[config.mk]
export PLATFORM = ihp-sg13g2
export DESIGN_NAME = univ_reg_n_flat
export DESIGN_NICKNAME = d
export VERILOG_FILES = /design/src/rtl/univ_reg_n_if.sv /design/src/rtl/univ_reg_n.sv /design/src/flat_wrapper.sv
export SDC_FILE = /design/constraint.sdc
export NUM_CORES = 1
export LEC_CHECK = 0
export BUFFER_PORTS_ARGS = -buffer_cell sg13g2_buf_2
export CAP_MARGIN = 20
export CORE_AREA = 24 24 87 90
export CTS_CLUSTER_SIZE = 8
export DETAILED_ROUTE_END_ITERATION = 8
export DIE_AREA = 0 0 111 114
export GPL_TIMING_DRIVEN = 0
export PLACE_DENSITY = 0.56
export REMOVE_ABC_BUFFERS = 1
export SYNTH_ARGS = -nofsm -noshare
export SYNTH_HDL_FRONTEND = slang
export SYNTH_SLANG_ARGS = --single-unit
[constraint.sdc]
create_clock -name clk -period 0.9 [get_ports clk]
set_clock_uncertainty 0.05 [all_clocks]
set_input_delay 0.135 -clock clk [delete_from_list [all_inputs] [get_ports clk]]
set_output_delay 0.135 -clock clk [all_outputs]
set_load 0.05 [all_outputs]
[src/rtl/univ_reg_n_if.sv]
// Control/data bundle of the universal register: the master drives the
// operation and its data, the slave returns the register state.
interface univ_reg_n_if #(
  parameter int WIDTH = 4
);
  logic             en;
  logic             clr;
  logic [2:0]       mode;
  logic             sin_r;
  logic             sin_l;
  logic [WIDTH-1:0] I;
  logic [WIDTH-1:0] A;
  logic             sout;
  logic             co;

  modport master (output en, clr, mode, sin_r, sin_l, I, input A, sout, co);
  modport slave  (input en, clr, mode, sin_r, sin_l, I, output A, sout, co);
endinterface

[src/rtl/univ_reg_n.sv]
// N-bit universal register: load, shift, rotate and up/down count in one
// registered datapath, with a registered serial-out bit and a count-wrap strobe.
module univ_reg_n #(
  parameter int              WIDTH     = 4,
  parameter logic [WIDTH-1:0] RESET_VAL = '0
) (
  input  logic        clk,
  input  logic        rst,
  univ_reg_n_if.slave bus
);
  typedef enum logic [2:0] {
    M_HOLD = 3'b000,
    M_LOAD = 3'b001,
    M_SHR  = 3'b010,
    M_SHL  = 3'b011,
    M_ROR  = 3'b100,
    M_ROL  = 3'b101,
    M_UP   = 3'b110,
    M_DN   = 3'b111
  } mode_e;

  logic [WIDTH-1:0] a, a_nxt;
  logic             sout, sout_nxt;
  logic             co, co_nxt;
  mode_e            mode;

  assign mode = mode_e'(bus.mode);

  always_comb begin
    a_nxt    = a;
    sout_nxt = sout;
    co_nxt   = 1'b0;
    if (bus.clr) begin
      a_nxt    = '0;
      sout_nxt = 1'b0;
    end else if (bus.en) begin
      case (mode)
        M_HOLD: ;
        M_LOAD: a_nxt = bus.I;
        M_SHR: begin
          a_nxt    = {bus.sin_r, a[WIDTH-1:1]};
          sout_nxt = a[0];
        end
        M_SHL: begin
          a_nxt    = {a[WIDTH-2:0], bus.sin_l};
          sout_nxt = a[WIDTH-1];
        end
        M_ROR: begin
          a_nxt    = {a[0], a[WIDTH-1:1]};
          sout_nxt = a[0];
        end
        M_ROL: begin
          a_nxt    = {a[WIDTH-2:0], a[WIDTH-1]};
          sout_nxt = a[WIDTH-1];
        end
        // Wrap is detected on the pre-increment value so co lines up with
        // the edge that produces the wrapped A.
        M_UP: begin
          a_nxt  = a + 1'b1;
          co_nxt = &a;
        end
        M_DN: begin
          a_nxt  = a - 1'b1;
          co_nxt = ~|a;
        end
        default: ;
      endcase
    end
  end

  always_ff @(posedge clk or posedge rst) begin
    if (rst) begin
      a    <= RESET_VAL;
      sout <= 1'b0;
      co   <= 1'b0;
    end else begin
      a    <= a_nxt;
      sout <= sout_nxt;
      co   <= co_nxt;
    end
  end

  assign bus.A    = a;
  assign bus.sout = sout;
  assign bus.co   = co;
endmodule

[src/flat_wrapper.sv]
// flat-port wrapper written by rule: the top's interface ports become plain ports
module univ_reg_n_flat 
#(
  parameter int              WIDTH     = 4,
  parameter logic [WIDTH-1:0] RESET_VAL = '0
)
  (clk, rst, bus_en, bus_clr, bus_mode, bus_sin_r, bus_sin_l, bus_I, bus_A, bus_sout, bus_co);
  univ_reg_n_if #(.WIDTH(WIDTH)) bus_i ();
  input  logic clk;
  input  logic rst;
  input wire logic [$bits(bus_i.en)-1:0] bus_en;
  input wire logic [$bits(bus_i.clr)-1:0] bus_clr;
  input wire logic [$bits(bus_i.mode)-1:0] bus_mode;
  input wire logic [$bits(bus_i.sin_r)-1:0] bus_sin_r;
  input wire logic [$bits(bus_i.sin_l)-1:0] bus_sin_l;
  input wire logic [$bits(bus_i.I)-1:0] bus_I;
  output wire logic [$bits(bus_i.A)-1:0] bus_A;
  output wire logic [$bits(bus_i.sout)-1:0] bus_sout;
  output wire logic [$bits(bus_i.co)-1:0] bus_co;
  assign bus_i.en = bus_en;
  assign bus_i.clr = bus_clr;
  assign bus_i.mode = bus_mode;
  assign bus_i.sin_r = bus_sin_r;
  assign bus_i.sin_l = bus_sin_l;
  assign bus_i.I = bus_I;
  assign bus_A = bus_i.A;
  assign bus_sout = bus_i.sout;
  assign bus_co = bus_i.co;
  univ_reg_n #(.WIDTH(WIDTH), .RESET_VAL(RESET_VAL)) u_core (.clk(clk), .rst(rst), .bus(bus_i));
endmodule
[ihp-sg13g2_excerpts/config.mk]
# From ihp-sg13g2/config.mk (excerpt)
# The design's config.mk overrides what is set with ?=.
export DONT_USE_CELLS += \
sg13g2_lgcp_1 \
sg13g2_sighold \
sg13g2_slgcp_1 \
sg13g2_dfrbp_2
export MIN_ROUTING_LAYER    ?= Metal2
export MAX_ROUTING_LAYER    ?= Metal5
[ihp-sg13g2_excerpts/tech.lef]
# From ihp-sg13g2/lef/sg13g2_tech.lef (excerpt)
LAYER Metal1
  TYPE ROUTING ;
  DIRECTION HORIZONTAL ;
  PITCH 0.42 ;
  WIDTH 0.16 ;
END Metal1
LAYER Metal2
  TYPE ROUTING ;
  DIRECTION VERTICAL ;
  PITCH 0.48 ;
  WIDTH 0.20 ;
END Metal2
LAYER Metal3
  TYPE ROUTING ;
  DIRECTION HORIZONTAL ;
  PITCH 0.42 ;
  WIDTH 0.20 ;
END Metal3
LAYER Metal4
  TYPE ROUTING ;
  DIRECTION VERTICAL ;
  PITCH 0.48 ;
  WIDTH 0.20 ;
END Metal4
LAYER Metal5
  TYPE ROUTING ;
  DIRECTION HORIZONTAL ;
  PITCH 0.42 ;
  WIDTH 0.20 ;
END Metal5
# From ihp-sg13g2/lef/sg13g2_stdcell.lef (excerpt)
SITE CoreSite
  CLASS CORE ;
  SIZE 0.48 BY 3.78 ;
END CoreSite
[ihp-sg13g2_excerpts/setRC.tcl]
# From ihp-sg13g2/setRC.tcl (excerpt)
# Resistance in kohm and capacitance in pF, per um of wire. Final timing uses extracted values instead.
set_layer_rc -layer Metal2 -resistance 2.53519E-03 -capacitance 1.69121E-04
set_layer_rc -layer Metal3 -resistance 1.54329E-03 -capacitance 1.82832E-04
set_layer_rc -layer Metal4 -resistance 6.31424E-04 -capacitance 1.66454E-04
set_layer_rc -layer Metal5 -resistance 6.84051E-04 -capacitance 8.57431E-05
set_wire_rc -signal -resistance 2.07259E-03 -capacitance 1.73072E-04
set_wire_rc -clock -resistance 2.48603E-03 -capacitance 1.44812E-04
[ihp-sg13g2_excerpts/cells.lib]
/* Parts of the Liberty data used for synthesis and timing (excerpt, values as in the source).
   Cells: for some kinds of gate, the type with the most instances after synthesis of run 1. It also
   covers part of the worst setup path after layout of run 1. Delay tables are given for some arcs
   of that path, cut to the rows and columns near its slews and loads. Of an arc's conditions, only
   those that set its delay on the path are kept. Other cells, attributes and tables are omitted. */
/* ihp-sg13g2/lib/sg13g2_stdcell_typ_1p20V_25C.lib */
library (sg13g2_stdcell_typ_1p20V_25C) {
  delay_model : table_lookup;
  capacitive_load_unit (1,pf);
  leakage_power_unit : "1pW";
  time_unit : "1ns";
  voltage_unit : "1V";
  input_threshold_pct_fall : 50;
  input_threshold_pct_rise : 50;
  nom_temperature : 25;
  nom_voltage : 1.2;
  output_threshold_pct_fall : 50;
  output_threshold_pct_rise : 50;
  slew_lower_threshold_pct_fall : 20;
  slew_lower_threshold_pct_rise : 20;
  slew_upper_threshold_pct_fall : 80;
  slew_upper_threshold_pct_rise : 80;
  operating_conditions (sg13g2_stdcell_typ_1p20V_25C) {
    process : 1;
    temperature : 25;
    voltage : 1.2;
  }
  lu_table_template (TIMING_DELAY_7x7ds1) {
    variable_1 : input_net_transition;
    variable_2 : total_output_net_capacitance;
  }
  cell (sg13g2_a21o_1) {
    area : 12.7008;
    pin (X) {
      direction : "output";
      function : "((A1*A2)+B1)";
      timing () {
        related_pin : "A2";
        timing_sense : positive_unate;
        timing_type : combinational;
        when : "!B1";
        cell_rise (TIMING_DELAY_7x7ds1) {
          index_1 ("0.0966, 0.174");
          index_2 ("0.001, 0.0234");
          values ( \
            "0.117911, 0.188922", \
            "0.142171, 0.214277" \
          );
        }
      }
    }
    pin (A1) {
      direction : "input";
      capacitance : 0.00271758;
    }
    pin (A2) {
      direction : "input";
      capacitance : 0.00280734;
    }
    pin (B1) {
      direction : "input";
      capacitance : 0.00263163;
    }
  }
  cell (sg13g2_a22oi_1) {
    area : 10.8486;
    cell_leakage_power : 138.865;
    pin (Y) {
      direction : "output";
      function : "!((A1*A2)+(B1*B2))";
      timing () {
        related_pin : "B2";
        timing_sense : negative_unate;
        timing_type : combinational;
        when : "(A1 * !A2)";
        cell_rise (TIMING_DELAY_7x7ds1) {
          index_1 ("0.0186, 0.0966");
          index_2 ("0.001, 0.0234");
          values ( \
            "0.0488768, 0.181292", \
            "0.0767183, 0.216653" \
          );
        }
      }
    }
    pin (A1) {
      direction : "input";
      capacitance : 0.00310361;
    }
    pin (A2) {
      direction : "input";
      capacitance : 0.00309569;
    }
    pin (B1) {
      direction : "input";
      capacitance : 0.00303787;
    }
    pin (B2) {
      direction : "input";
      capacitance : 0.00301539;
    }
  }
  cell (sg13g2_dfrbpq_1) {
    area : 48.9888;
    cell_leakage_power : 510.516;
    pin (Q) {
      direction : "output";
      function : "IQ";
    }
    pin (CLK) {
      direction : "input";
      capacitance : 0.00276968;
    }
    pin (D) {
      direction : "input";
      capacitance : 0.00141962;
    }
    pin (RESET_B) {
      direction : "input";
      capacitance : 0.00508666;
    }
    ff (IQ,IQN) {
      clear : "RESET_B'";
      clocked_on : "CLK";
      next_state : "D";
    }
  }
  cell (sg13g2_dfrbpq_2) {
    area : 50.8032;
    pin (Q) {
      direction : "output";
      function : "IQ";
      timing () {
        related_pin : "CLK";
        timing_sense : non_unate;
        timing_type : rising_edge;
        cell_fall (TIMING_DELAY_7x7ds1) {
          index_1 ("0.0186, 0.0966, 0.174");
          index_2 ("0.001, 0.0468");
          values ( \
            "0.166796, 0.229169", \
            "0.204373, 0.266674", \
            "0.229688, 0.291984" \
          );
        }
      }
    }
    pin (CLK) {
      direction : "input";
      capacitance : 0.00277906;
    }
    pin (D) {
      direction : "input";
      capacitance : 0.00142328;
    }
    pin (RESET_B) {
      direction : "input";
      capacitance : 0.00513072;
    }
    ff (IQ,IQN) {
      clear : "RESET_B'";
      clocked_on : "CLK";
      next_state : "D";
    }
  }
  cell (sg13g2_inv_1) {
    area : 5.4432;
    cell_leakage_power : 63.0032;
    pin (Y) {
      direction : "output";
      function : "!(A)";
    }
    pin (A) {
      direction : "input";
      capacitance : 0.00286745;
    }
  }
  cell (sg13g2_mux2_1) {
    area : 18.144;
    pin (X) {
      direction : "output";
      function : "(!S*A0)+(S*A1)";
      timing () {
        related_pin : "A1";
        timing_sense : positive_unate;
        timing_type : combinational;
        cell_fall (TIMING_DELAY_7x7ds1) {
          index_1 ("0.0186, 0.0966");
          index_2 ("0.001, 0.0234, 0.039");
          values ( \
            "0.0969935, 0.171768, 0.209285", \
            "0.128675, 0.204437, 0.242149" \
          );
        }
      }
    }
    pin (A0) {
      direction : "input";
      capacitance : 0.00278055;
    }
    pin (A1) {
      direction : "input";
      capacitance : 0.00288461;
    }
    pin (S) {
      direction : "input";
      capacitance : 0.00505031;
    }
  }
  cell (sg13g2_nor2b_1) {
    area : 9.072;
    cell_leakage_power : 130.258;
    pin (Y) {
      direction : "output";
      function : "!(A+!B_N)";
    }
    pin (A) {
      direction : "input";
      capacitance : 0.00292348;
    }
    pin (B_N) {
      direction : "input";
      capacitance : 0.00226593;
    }
  }
  cell (sg13g2_o21ai_1) {
    area : 9.072;
    cell_leakage_power : 126.64;
    pin (Y) {
      direction : "output";
      function : "!((A1+A2)*B1)";
    }
    pin (A1) {
      direction : "input";
      capacitance : 0.00337155;
    }
    pin (A2) {
      direction : "input";
      capacitance : 0.0033406;
    }
    pin (B1) {
      direction : "input";
      capacitance : 0.00320963;
    }
  }
}
* Cells and area after synthesis of run 1, for the excerpt's cell types
** Instances and area
- o21ai_1 :: number 7, total area 63.5 um^2
- inv_1 :: number 7, total area 38.1 um^2
- dfrbpq_1 :: number 6, total area 293.9 um^2
- nor2b_1 :: number 6, total area 54.4 um^2
- a22oi_1 :: number 5, total area 54.2 um^2
- mux2_1 :: number 3, total area 54.4 um^2
- a21o_1 :: number 2, total area 25.4 um^2
- other types (19) :: number 36, total area 448.2 um^2
- all cells :: number 72, total area 1032.2 um^2

* Slew, load and delay along the final worst setup path of run 1
Extracted parasitics: loads include the wires, and delays are computed at the effective capacitance, not at the whole load.
** Start of the path
- Kind :: register to register
- Launch clock arrival :: 0.1447 ns
** Arc by arc
- dfrbpq_2 :: pins CLK to Q, transitions rise to fall, input wire delay 0.0000 ns, slew at the input 0.0368 ns, load 0.0229 pF, arc delay 0.2053 ns
- mux2_1 :: pins A1 to X, transitions fall to fall, input wire delay 0.0003 ns, slew at the input 0.0477 ns, load 0.0066 pF, arc delay 0.1276 ns
- mux2_1 :: pins A1 to X, transitions fall to fall, input wire delay 0.0001 ns, slew at the input 0.0443 ns, load 0.0034 pF, arc delay 0.1156 ns
- a22oi_1 :: pins B2 to Y, transitions fall to rise, input wire delay 0.0000 ns, slew at the input 0.0364 ns, load 0.0087 pF, arc delay 0.1014 ns
- a21o_1 :: pins A2 to X, transitions rise to rise, input wire delay 0.0002 ns, slew at the input 0.1087 ns, load 0.0088 pF, arc delay 0.1464 ns
- a21oi_2 :: pins A2 to Y, transitions rise to fall, input wire delay 0.0001 ns, slew at the input 0.0498 ns, load 0.0028 pF, arc delay 0.0559 ns
** End of the path
- Data arrival time :: 0.8976 ns
- Required time :: 0.8777 ns
- Setup slack :: -0.0198 ns

==> metrics.txt, run 1 <==
Slew headroom=93.89%; Final Setup Violations=3; TNS Setup=-0.03212 ns; uppermost layer routed=Metal4; row count=16; diode count=0; drt wl/cell=roughly 23 um; full die area=between 0.01 and 0.015 mm2; tap cells=0; clock root cell=buf_2; count of buffers from port buffering=18; Data required, critical path=slightly below 0.9 ns; max_cap viols=0; CP Max Fanout=5; Syn. warnings=1; vias in the first global route=565; worst-path cell chain=mux2_1, mux2_1, a22oi_1, a21o_1, a21oi_2; hold crit path type=in -> reg; crit path kind=reg -> reg; Synth Register Bits=6; CTS tree=done; Metal2 Routed Length=between 1000 and 1500 um; Clk pin slew, worst setup/hold paths=approximately 0.040 ns; max frequency=1.087 GHz; first-pass GRT wire length=3650 um; status=finished, violations left; post-place setup slack=-0.2675 ns; Post-route DRC=0; crit-path max cell delay=about 0.21 ns; static leakage=158.6 nW; detailed-placement wirelength estimate=~1900 um; violated checks=negative setup slack; CTS Sinks=6; Die Ht=around 110 um; DR iter-0 viols=36; GRT overflow=0; Mapped Avg Cell Area=around 14 um2; RSZ-0062 raised after global routing=yes; Vias/cell=between 5 and 6; initial antenna violation count=0; largest net degree at the start of global routing=9; via count=between 500 and 600; Synth Instances=72; Pins Over Slew Limit=0; WL final=2434 um; worst-margin pin slew=roughly 0.15 ns; top_reg_cell synth=dfrbpq_1; max-fanout violation count=0; final period utilization=102.2%; setup ws final=-0.01985 ns; post-route ant nets=0; Metal3 routed WL=1006 um; Non-Filler Instances=~110; pwr/cell area=537.6 mW/mm2; Critical Path Sink Type=register; Ports=19; Max VDD drop=between 0.0005 and 0.0006 V; placed cells=a little over 90; fin util=about 35%; Global Route Usage Sum=under 10%; sequential area share after synthesis=28.48%; worst skew pair latency=approximately 0.14 ns; final hold vios=0; Mapped Area=about 0.0010 mm2; H-Tree Level Count=1; Initial Util=27.15%; final period demand of the worst path=between 0.9 and 1 ns; fraction of layout cells with a size suffix above 1=36.45%; CP Data Arrival Time=0.90 ns; Longest Clk Path Bufs=2; CP startpoint kind=register; Crit-path slowest cell=dfrbpq_2; chip width=111 um; Hold Buf Count CTS=0; Most Frequent Cell on Critical Path=mux2_1; count of cell types in the netlist=26; Fillers=~270; area grow syn2layout=30.58%; drt pass-1 iters=2; cts bufs inserted=3; Tot Pwr=~0.72 mW; RePlAce Congestion=between 0.5 and 0.6; final net count=between 100 and 150; Metal4 WL post-DR=3 um; core area=roughly 0.0038 mm2
## Yosys cell counts, types with 2 or more instances
cell type / instances / share of area [%]
mux2_1: 3 / 5.3
a21oi_1: 4 / 3.5
a221oi_1: 2 / 2.8
nor2_1: 4 / 2.8
o21ai_1: 7 / 6.2
nand2_1: 5 / 3.5
a21o_1: 2 / 2.5
a22oi_1: 5 / 5.3
inv_1: 7 / 3.7
nor2b_1: 6 / 5.3
dfrbpq_1: 6 / 28
nor3_1: 2 / 1.8
buf_8: 4 / 9.1
and2_1: 3 / 2.6
## worst max-delay path, delay by kind of cell (launching register included)
| family | cells | cell delay, ns |
|---|---|---|
| muxes | 2 | 0.25 |
| DFF | 1 | 0.21 |
| AOI/OAI and AO/OA | 3 | 0.31 |
## cells by family (layout without fill, tap and decap cells)
group           count (synthesis)  count (layout)  share of synthesized area (%)
buf+inv                        11              46                          12.83
mux                             4               4                          8.965
simple gates                   28              28                          25.31
compound gates                 21              21                          21.60
flops                           6               6                          28.48
xor+xnor                        2               2                          2.812
## what timing repair did
item	in CTS	in global routing
setup endpoints to repair	4	5
pin swaps	3	9
resized for setup	13	8
setup buffers	8	5
## metal layers
| layer | vias to the layer above | global-route usage (%) |
|---|---|---|
| Metal5 | - | 0 |
| Metal3 | 2 | 4.007 |
| Metal2 | 249 | 7.057 |
| Metal4 | 0 | 0 |
| Metal1 | 328 | - |
## per-stage QoR
step	hold slack [ns]	area, um2
2_1_floorplan	0.1349	938.0
3_3_place_gp	0.2329	1101
3_5_place_dp	0.2370	1138
4_1_cts	0.08765	1272
5_1_grt	0.08164	1348
6_report	0.08748	1348
## registers in the layout, summed over array words and instances, names as in the netlist
register         flops
u_core.bus.sout      1
u_core.bus.A         4
u_core.bus.co        1
## power by group
part           total [mW]  switching [mW]  internal [mW]
registers           0.391         0.00947          0.381
clock network       0.123          0.0572         0.0653
logic               0.211           0.108          0.103
## cell usage in the layout, fill, tap and decap left out, drive strengths merged, types with 2 or more instances in the layout
cell type and count:
dfrbpq 6, inv 7, a22oi 5, nor2b 6, buf 39, nand2b 2
a21oi 5, and2 3, nand2 6, nor2 4, o21ai 7, a21o 2
mux2 3, nor3 3, a221oi 2
## final cells by class
type,count,area (um2),area share (%)
Sequential cell,6,301.2,22.34
Timing Repair Buffer,36,361.1,26.78
Multi-Input combinational cell,55,620.5,46.03
Inverter,7,38.10,2.826
Clock buffer,3,27.22,2.019
## final timing paths
| check | slack [ns] | end | cells after the start | from |
|---|---|---|---|---|
| max | -0.02 | u_core.bus.A[2] | 5 | u_core.bus.A[1] |
| min | 0.09 | u_core.bus.A[2] | 2 | bus_clr |
| max reg2reg | -0.02 | u_core.bus.A[2] | 5 | u_core.bus.A[1] |
| min reg2reg | 0.24 | u_core.bus.sout | 2 | u_core.bus.sout |
| max in group asynchronous | 0.52 | u_core.bus.sout | 2 | rst |
| min in group asynchronous | 0.25 | u_core.bus.A[2] | 2 | rst |
Note: power is estimated with default switching activity, not from simulation.
==> run 2, diff against run 1 <==
==> constraint.sdc (replaced) <==
create_clock -name clk -period 0.9 [get_ports clk]
set_clock_uncertainty 0.05 [all_clocks]
set_input_delay 0.045 -clock clk [delete_from_list [all_inputs] [get_ports clk]]
set_output_delay 0.045 -clock clk [all_outputs]
set_load 0.05 [all_outputs]
==> metrics.txt, run 2 (synthesis results as in run 1) <==
status=finished, violations left; violated checks=negative setup slack; diode count=0 (unchanged); static leakage=160.0 nW (+0.91%); detailed-placement wirelength estimate=1883 um (unchanged); RSZ-0062 raised after global routing=yes; Metal2 global-route usage=6.980% (-0.077 points); full die area=0.01265 mm2 (unchanged); max reg flops=4 (unchanged); max-fanout violation count=0 (unchanged); Worst Hold Slack=0.04230 ns (-0.04517 ns); Clk pin slew, worst setup/hold paths=0.04 ns (about the same); drt wl/cell=22.56 um (-0.82%); worst skew pair latency=0.15 ns (about the same); placed cells=91 (unchanged); CTS tree=done; most frequent cells in the layout=buf_2, buf_1, o21ai_1, inv_1, a22oi_1; Critical Path Sink Type=register; TNS Setup=-0.05685 ns (-0.02472 ns); fraction of layout cells with a size suffix above 1=33.64% (-2.8 points); Tot Pwr=0.7135 mW (-1.5%); post-route ant nets=0 (unchanged); core area=0.003803 mm2 (unchanged); max frequency=1.080 GHz (-0.61%); clock root cell=buf_2; Die Ht=114 um (unchanged); Data required, critical path=0.88 ns (about the same); Pins Over Slew Limit=0 (unchanged); CP Max Fanout=5 (unchanged); Ports=19 (unchanged); tap cells=0 (unchanged); final net count=122 (unchanged); final period demand of the worst path=0.9255 ns (+0.005686 ns); largest net degree at the start of global routing=9 (unchanged); crit path kind=reg -> reg; initial antenna violation count=0 (unchanged); grt Metal4 use=0% (unchanged); drt pass-1 iters=4 (+2); first-pass GRT wire length=3650 um (unchanged); Post-DP Area=0.001138 mm2 (unchanged); fin util=34.40% (-1.0 points); CP Data Arrival Time=0.90 ns (about the same); hold crit path type=in -> reg; GR Util Metal3=4.035% (+0.028 points); Non-Filler Instances=107 (unchanged); Fillers=267 (+0.75%); gr busiest metal=Metal2; count of buffers from port buffering=18 (unchanged); vias in the first global route=576 (+1.9%); DR iter-0 viols=49 (+36%); H-Tree Level Count=1 (unchanged); Global Route Usage Sum=2.654% (-0.0082 points); max_cap viols=0 (unchanged); Slew headroom=93.81% (about the same); GRT overflow=0 (unchanged); final hold vios=0 (unchanged); RePlAce Congestion=0.5103 (unchanged); Finished Cell Area=0.001308 mm2 (-3.0%); CP startpoint kind=register; setup ws final=-0.02553 ns (-0.005686 ns); cts bufs inserted=3 (unchanged); chip width=111 um (unchanged); pwr/cell area=545.4 mW/mm2 (+1.5%); Final Setup Violations=3 (unchanged); row count=16 (unchanged); Multi-input gate area=616.9 um2 (-0.58%); Max VDD drop=0.0005761 V (+2.7%); CTS Sinks=6 (unchanged); final period utilization=102.8% (+0.63 points); area grow syn2layout=26.71%; worst-margin pin slew=0.1553 ns (+0.002039 ns); Initial Util=27.15% (unchanged); Vias/cell=5.411 (unchanged); post-place setup slack=-0.1775 ns (+0.09000 ns); via count=579 (unchanged); register area=301.2 um2 (unchanged); Longest Clk Path Bufs=2 (unchanged); WL final=2414 um (-0.82%); commonest non-fill, non-tap cell in the layout=buf_2; Post-route DRC=0 (unchanged)
## run 2: routing by layer
layer | up-vias | part of all wire, % | wire length, um
Metal5 | - | 0 | 0
Metal4 | 0 | 0.54 | 13
Metal3 | 3 | 42 | 1011
Metal2 | 249 | 58 | 1389
Metal1 | 327 | - | -
## run 2: final timing paths
check	end	slack (ns)	startpoint	depth (start not counted)
max	u_core.bus.A[2]	-0.03	u_core.bus.A[1]	5
min	u_core.bus.co	0.04	bus_en	3
max reg2reg	u_core.bus.A[2]	-0.03	u_core.bus.A[1]	5
min reg2reg	u_core.bus.sout	0.24	u_core.bus.sout	2
max in group asynchronous	u_core.bus.sout	0.61	rst	2
min in group asynchronous	u_core.bus.A[2]	0.16	rst	2
## run 2: power breakdown
group / switching, mW / internal [mW] / total, mW
registers: 0.00913 / 0.381 / 0.390
logic: 0.105 / 0.0950 / 0.200
clock network: 0.0579 / 0.0653 / 0.123
total: 0.172 / 0.542 / 0.714
## run 2: final cells by class
| type | count | share of cell area (%) |
|---|---|---|
| inverter | 7 | 2.913 |
| clock buffer | 3 | 2.080 |
| multi-input combinational | 55 | 47.16 |
| sequential | 6 | 23.02 |
| timing repair buffer | 36 | 24.83 |
## run 2: timing repair
action                                  in CTS  in global routing
pin swaps                                    2                  4
endpoints found under the setup margin       4                  3
setup buffers                                8                  4
gates resized for setup                      9                  3
hold endpoints to repair                     1                  0
hold buffers                                 1                  0
## run 2: worst max-delay path, stage by stage (launching register included)
cell	delay, ns
dfrbpq_2	0.21
mux2_1	0.13
mux2_1	0.12
a22oi_1	0.10
a21o_1	0.15
a21oi_2	0.06
==> run 3, diff against run 2 <==
--- a/config.mk
+++ b/config.mk
@@ -12,8 +12,9 @@
 export DETAILED_ROUTE_END_ITERATION = 8
 export DIE_AREA = 0 0 111 114
 export GPL_TIMING_DRIVEN = 0
-export PLACE_DENSITY = 0.56
+export PLACE_DENSITY = 0.58
 export REMOVE_ABC_BUFFERS = 1
+export SLEW_MARGIN = 20
 export SYNTH_ARGS = -nofsm -noshare
 export SYNTH_HDL_FRONTEND = slang
 export SYNTH_SLANG_ARGS = --single-unit
==> constraint.sdc (replaced) <==
create_clock -name clk -period 0.85 [get_ports clk]
set_clock_uncertainty 0.05 [all_clocks]
set_input_delay 0.0425 -clock clk [delete_from_list [all_inputs] [get_ports clk]]
set_output_delay 0.0425 -clock clk [all_outputs]
set_load 0.05 [all_outputs]
==> metrics.txt, run 3 (synthesis results as in run 1) <==
full die area=0.01265 mm2 (unchanged); max frequency=1.087 GHz (+0.65%); drt pass-1 iters=4 (unchanged); CP Data Arrival Time=0.89 ns (about the same); first-pass GRT wire length=3823 um (+4.7%); count of buffers from port buffering=18 (unchanged); worst-margin pin slew=0.1668 ns (+0.01152 ns); Reg-to-Reg Start=u_core.bus.A[1]; pwr/cell area=559.3 mW/mm2 (+2.5%); crit-path max cell delay=0.22 ns (about the same); commonest non-fill, non-tap cell in the layout=buf_2; post-route ant nets=0 (unchanged); tap cells=0 (unchanged); final hold vios=0 (unchanged); CP Max Fanout=7 (+2); hold_sp=bus_en; setup ws final=-0.06958 ns (-0.04405 ns); final period utilization=108.2% (+5.3 points); Worst Hold Slack=0.05543 ns (+0.01313 ns); Crit-path slowest cell=dfrbpq_2; initial antenna violation count=0 (unchanged); drt wl/cell=21.84 um (-3.2%); Global Route Usage Sum=2.662% (+0.0082 points); H-Tree Level Count=1 (unchanged); Ports=19 (unchanged); via count=621 (+7.3%); Finished Cell Area=0.001344 mm2 (+2.8%); Clk pin slew, worst setup/hold paths=0.04 ns (about the same); status=finished, violations left; most frequent cells in the layout=buf_2, buf_1, o21ai_1, inv_1, a22oi_1; worst skew pair latency=0.14 ns (about the same); area grow syn2layout=30.23%; cts bufs inserted=3 (unchanged); Post-DP Area=0.001138 mm2 (unchanged); Critical Path Sink Type=register; Final Setup Violations=3 (unchanged); chip width=111 um (unchanged); Slew headroom=93.35% (-0.46 points); detailed-placement wirelength estimate=1818 um (-3.5%); final period demand of the worst path=0.9196 ns (-0.005949 ns); Most Frequent Cell on Critical Path=mux2_1; GRT overflow=0 (unchanged); Vias/cell=5.645 (+4.3%); static leakage=159.3 nW (-0.47%); Post-route DRC=0 (unchanged); row count=16 (unchanged); TNS Setup=-0.1363 ns (-0.07948 ns); RSZ-0062 raised after global routing=yes; fraction of layout cells with a size suffix above 1=36.36% (+2.7 points); hold crit path type=in -> reg; max-fanout violation count=0 (unchanged); Die Ht=114 um (unchanged); CP startpoint kind=register; Pins Over Slew Limit=0 (unchanged); final net count=125 (+2.5%); CTS Sinks=6 (unchanged); max reg flops=4 (unchanged); hold path cells=3 (unchanged); diode count=0 (unchanged); Data required, critical path=0.82 ns (-0.06 ns); CTS tree=done; Initial Util=27.15% (unchanged); Longest Clk Path Bufs=2 (unchanged); worst reg2reg endpoint=u_core.bus.A[2]; DR iter-0 viols=38 (-22%); violated checks=negative setup slack; fin util=35.35% (+0.95 points); reg2reg setup slack=-0.07 ns (-0.04 ns); R2R depth=5 (unchanged); crit path kind=reg -> reg; vias in the first global route=627 (+8.9%); core area=0.003803 mm2 (unchanged); largest net degree at the start of global routing=9 (unchanged); clock root cell=buf_2; worst-path cell chain=mux2_1, mux2_1, a22oi_1, a21o_1, a21oi_2; max_cap viols=0 (unchanged); Tot Pwr=0.7520 mW (+5.4%); WL final=2402 um (-0.50%); RePlAce Congestion=0.5066 (-0.73%); Max VDD drop=0.001559 V (+170%); Worst Hold Path EP=u_core.bus.co
run 3: worst max path at each step:
stage,startpoint,end,slack [ns],cells after the start
after global placement,u_core.bus.A[1],u_core.bus.A[2],-0.12,5
final,u_core.bus.A[1],u_core.bus.A[2],-0.07,5
after detailed placement,u_core.bus.A[0],u_core.bus.A[1],-0.21,6
after CTS,u_core.bus.A[1],u_core.bus.A[3],-0.07,5
after floorplan,u_core.bus.A[2],u_core.bus.A[1],-0.18,5
after global routing,u_core.bus.A[0],u_core.bus.A[1],-0.12,5
run 3: metrics by stage:
stage                     std cells  setup slack, ns
final                           110         -0.06958
after global routing            110          -0.1199
after global placement           86          -0.1198
after detailed placement         91          -0.2095
after floorplan                  68          -0.1752
after CTS                       104         -0.06881
run 3: power by group:
group / switching [mW] / internal, mW
Combinational: 0.112 / 0.0997
Sequential: 0.0123 / 0.404
Clock: 0.0545 / 0.0690
Total: 0.179 / 0.573
run 3: layout make-up:
cell class                 count  area, um2
fill                         259       2459
multi-input combinational     55      635.0
timing repair buffer          39      342.9
sequential                     6      301.2
inverter                       7      38.10
clock buffer                   3      27.22
run 3: worst max-delay path: cells and delay by family (launching register included):
family         cells  cell delay [ns]
flip-flops         1             0.22
AO/OA/AOI/OAI      3             0.27
multiplexers       2             0.26
run 3: timing repair:
| action | 4_1_cts | 5_1_grt |
|---|---|---|
| cloned | 0 | 0 |
| setup buffers | 10 | 6 |
| setup endpoints to repair | 6 | 6 |
| hold buffers | 0 | 2 |
| pin swaps | 6 | 8 |
| resized for setup | 12 | 7 |
| hold endpoints to repair | 0 | 1 |
run 3: routing by layer:
layer | wire length [um] | GRT usage (%)
Metal5 | 0 | 0
Metal4 | 61 | 0
Metal3 | 989 | 4.120
Metal2 | 1351 | 6.903
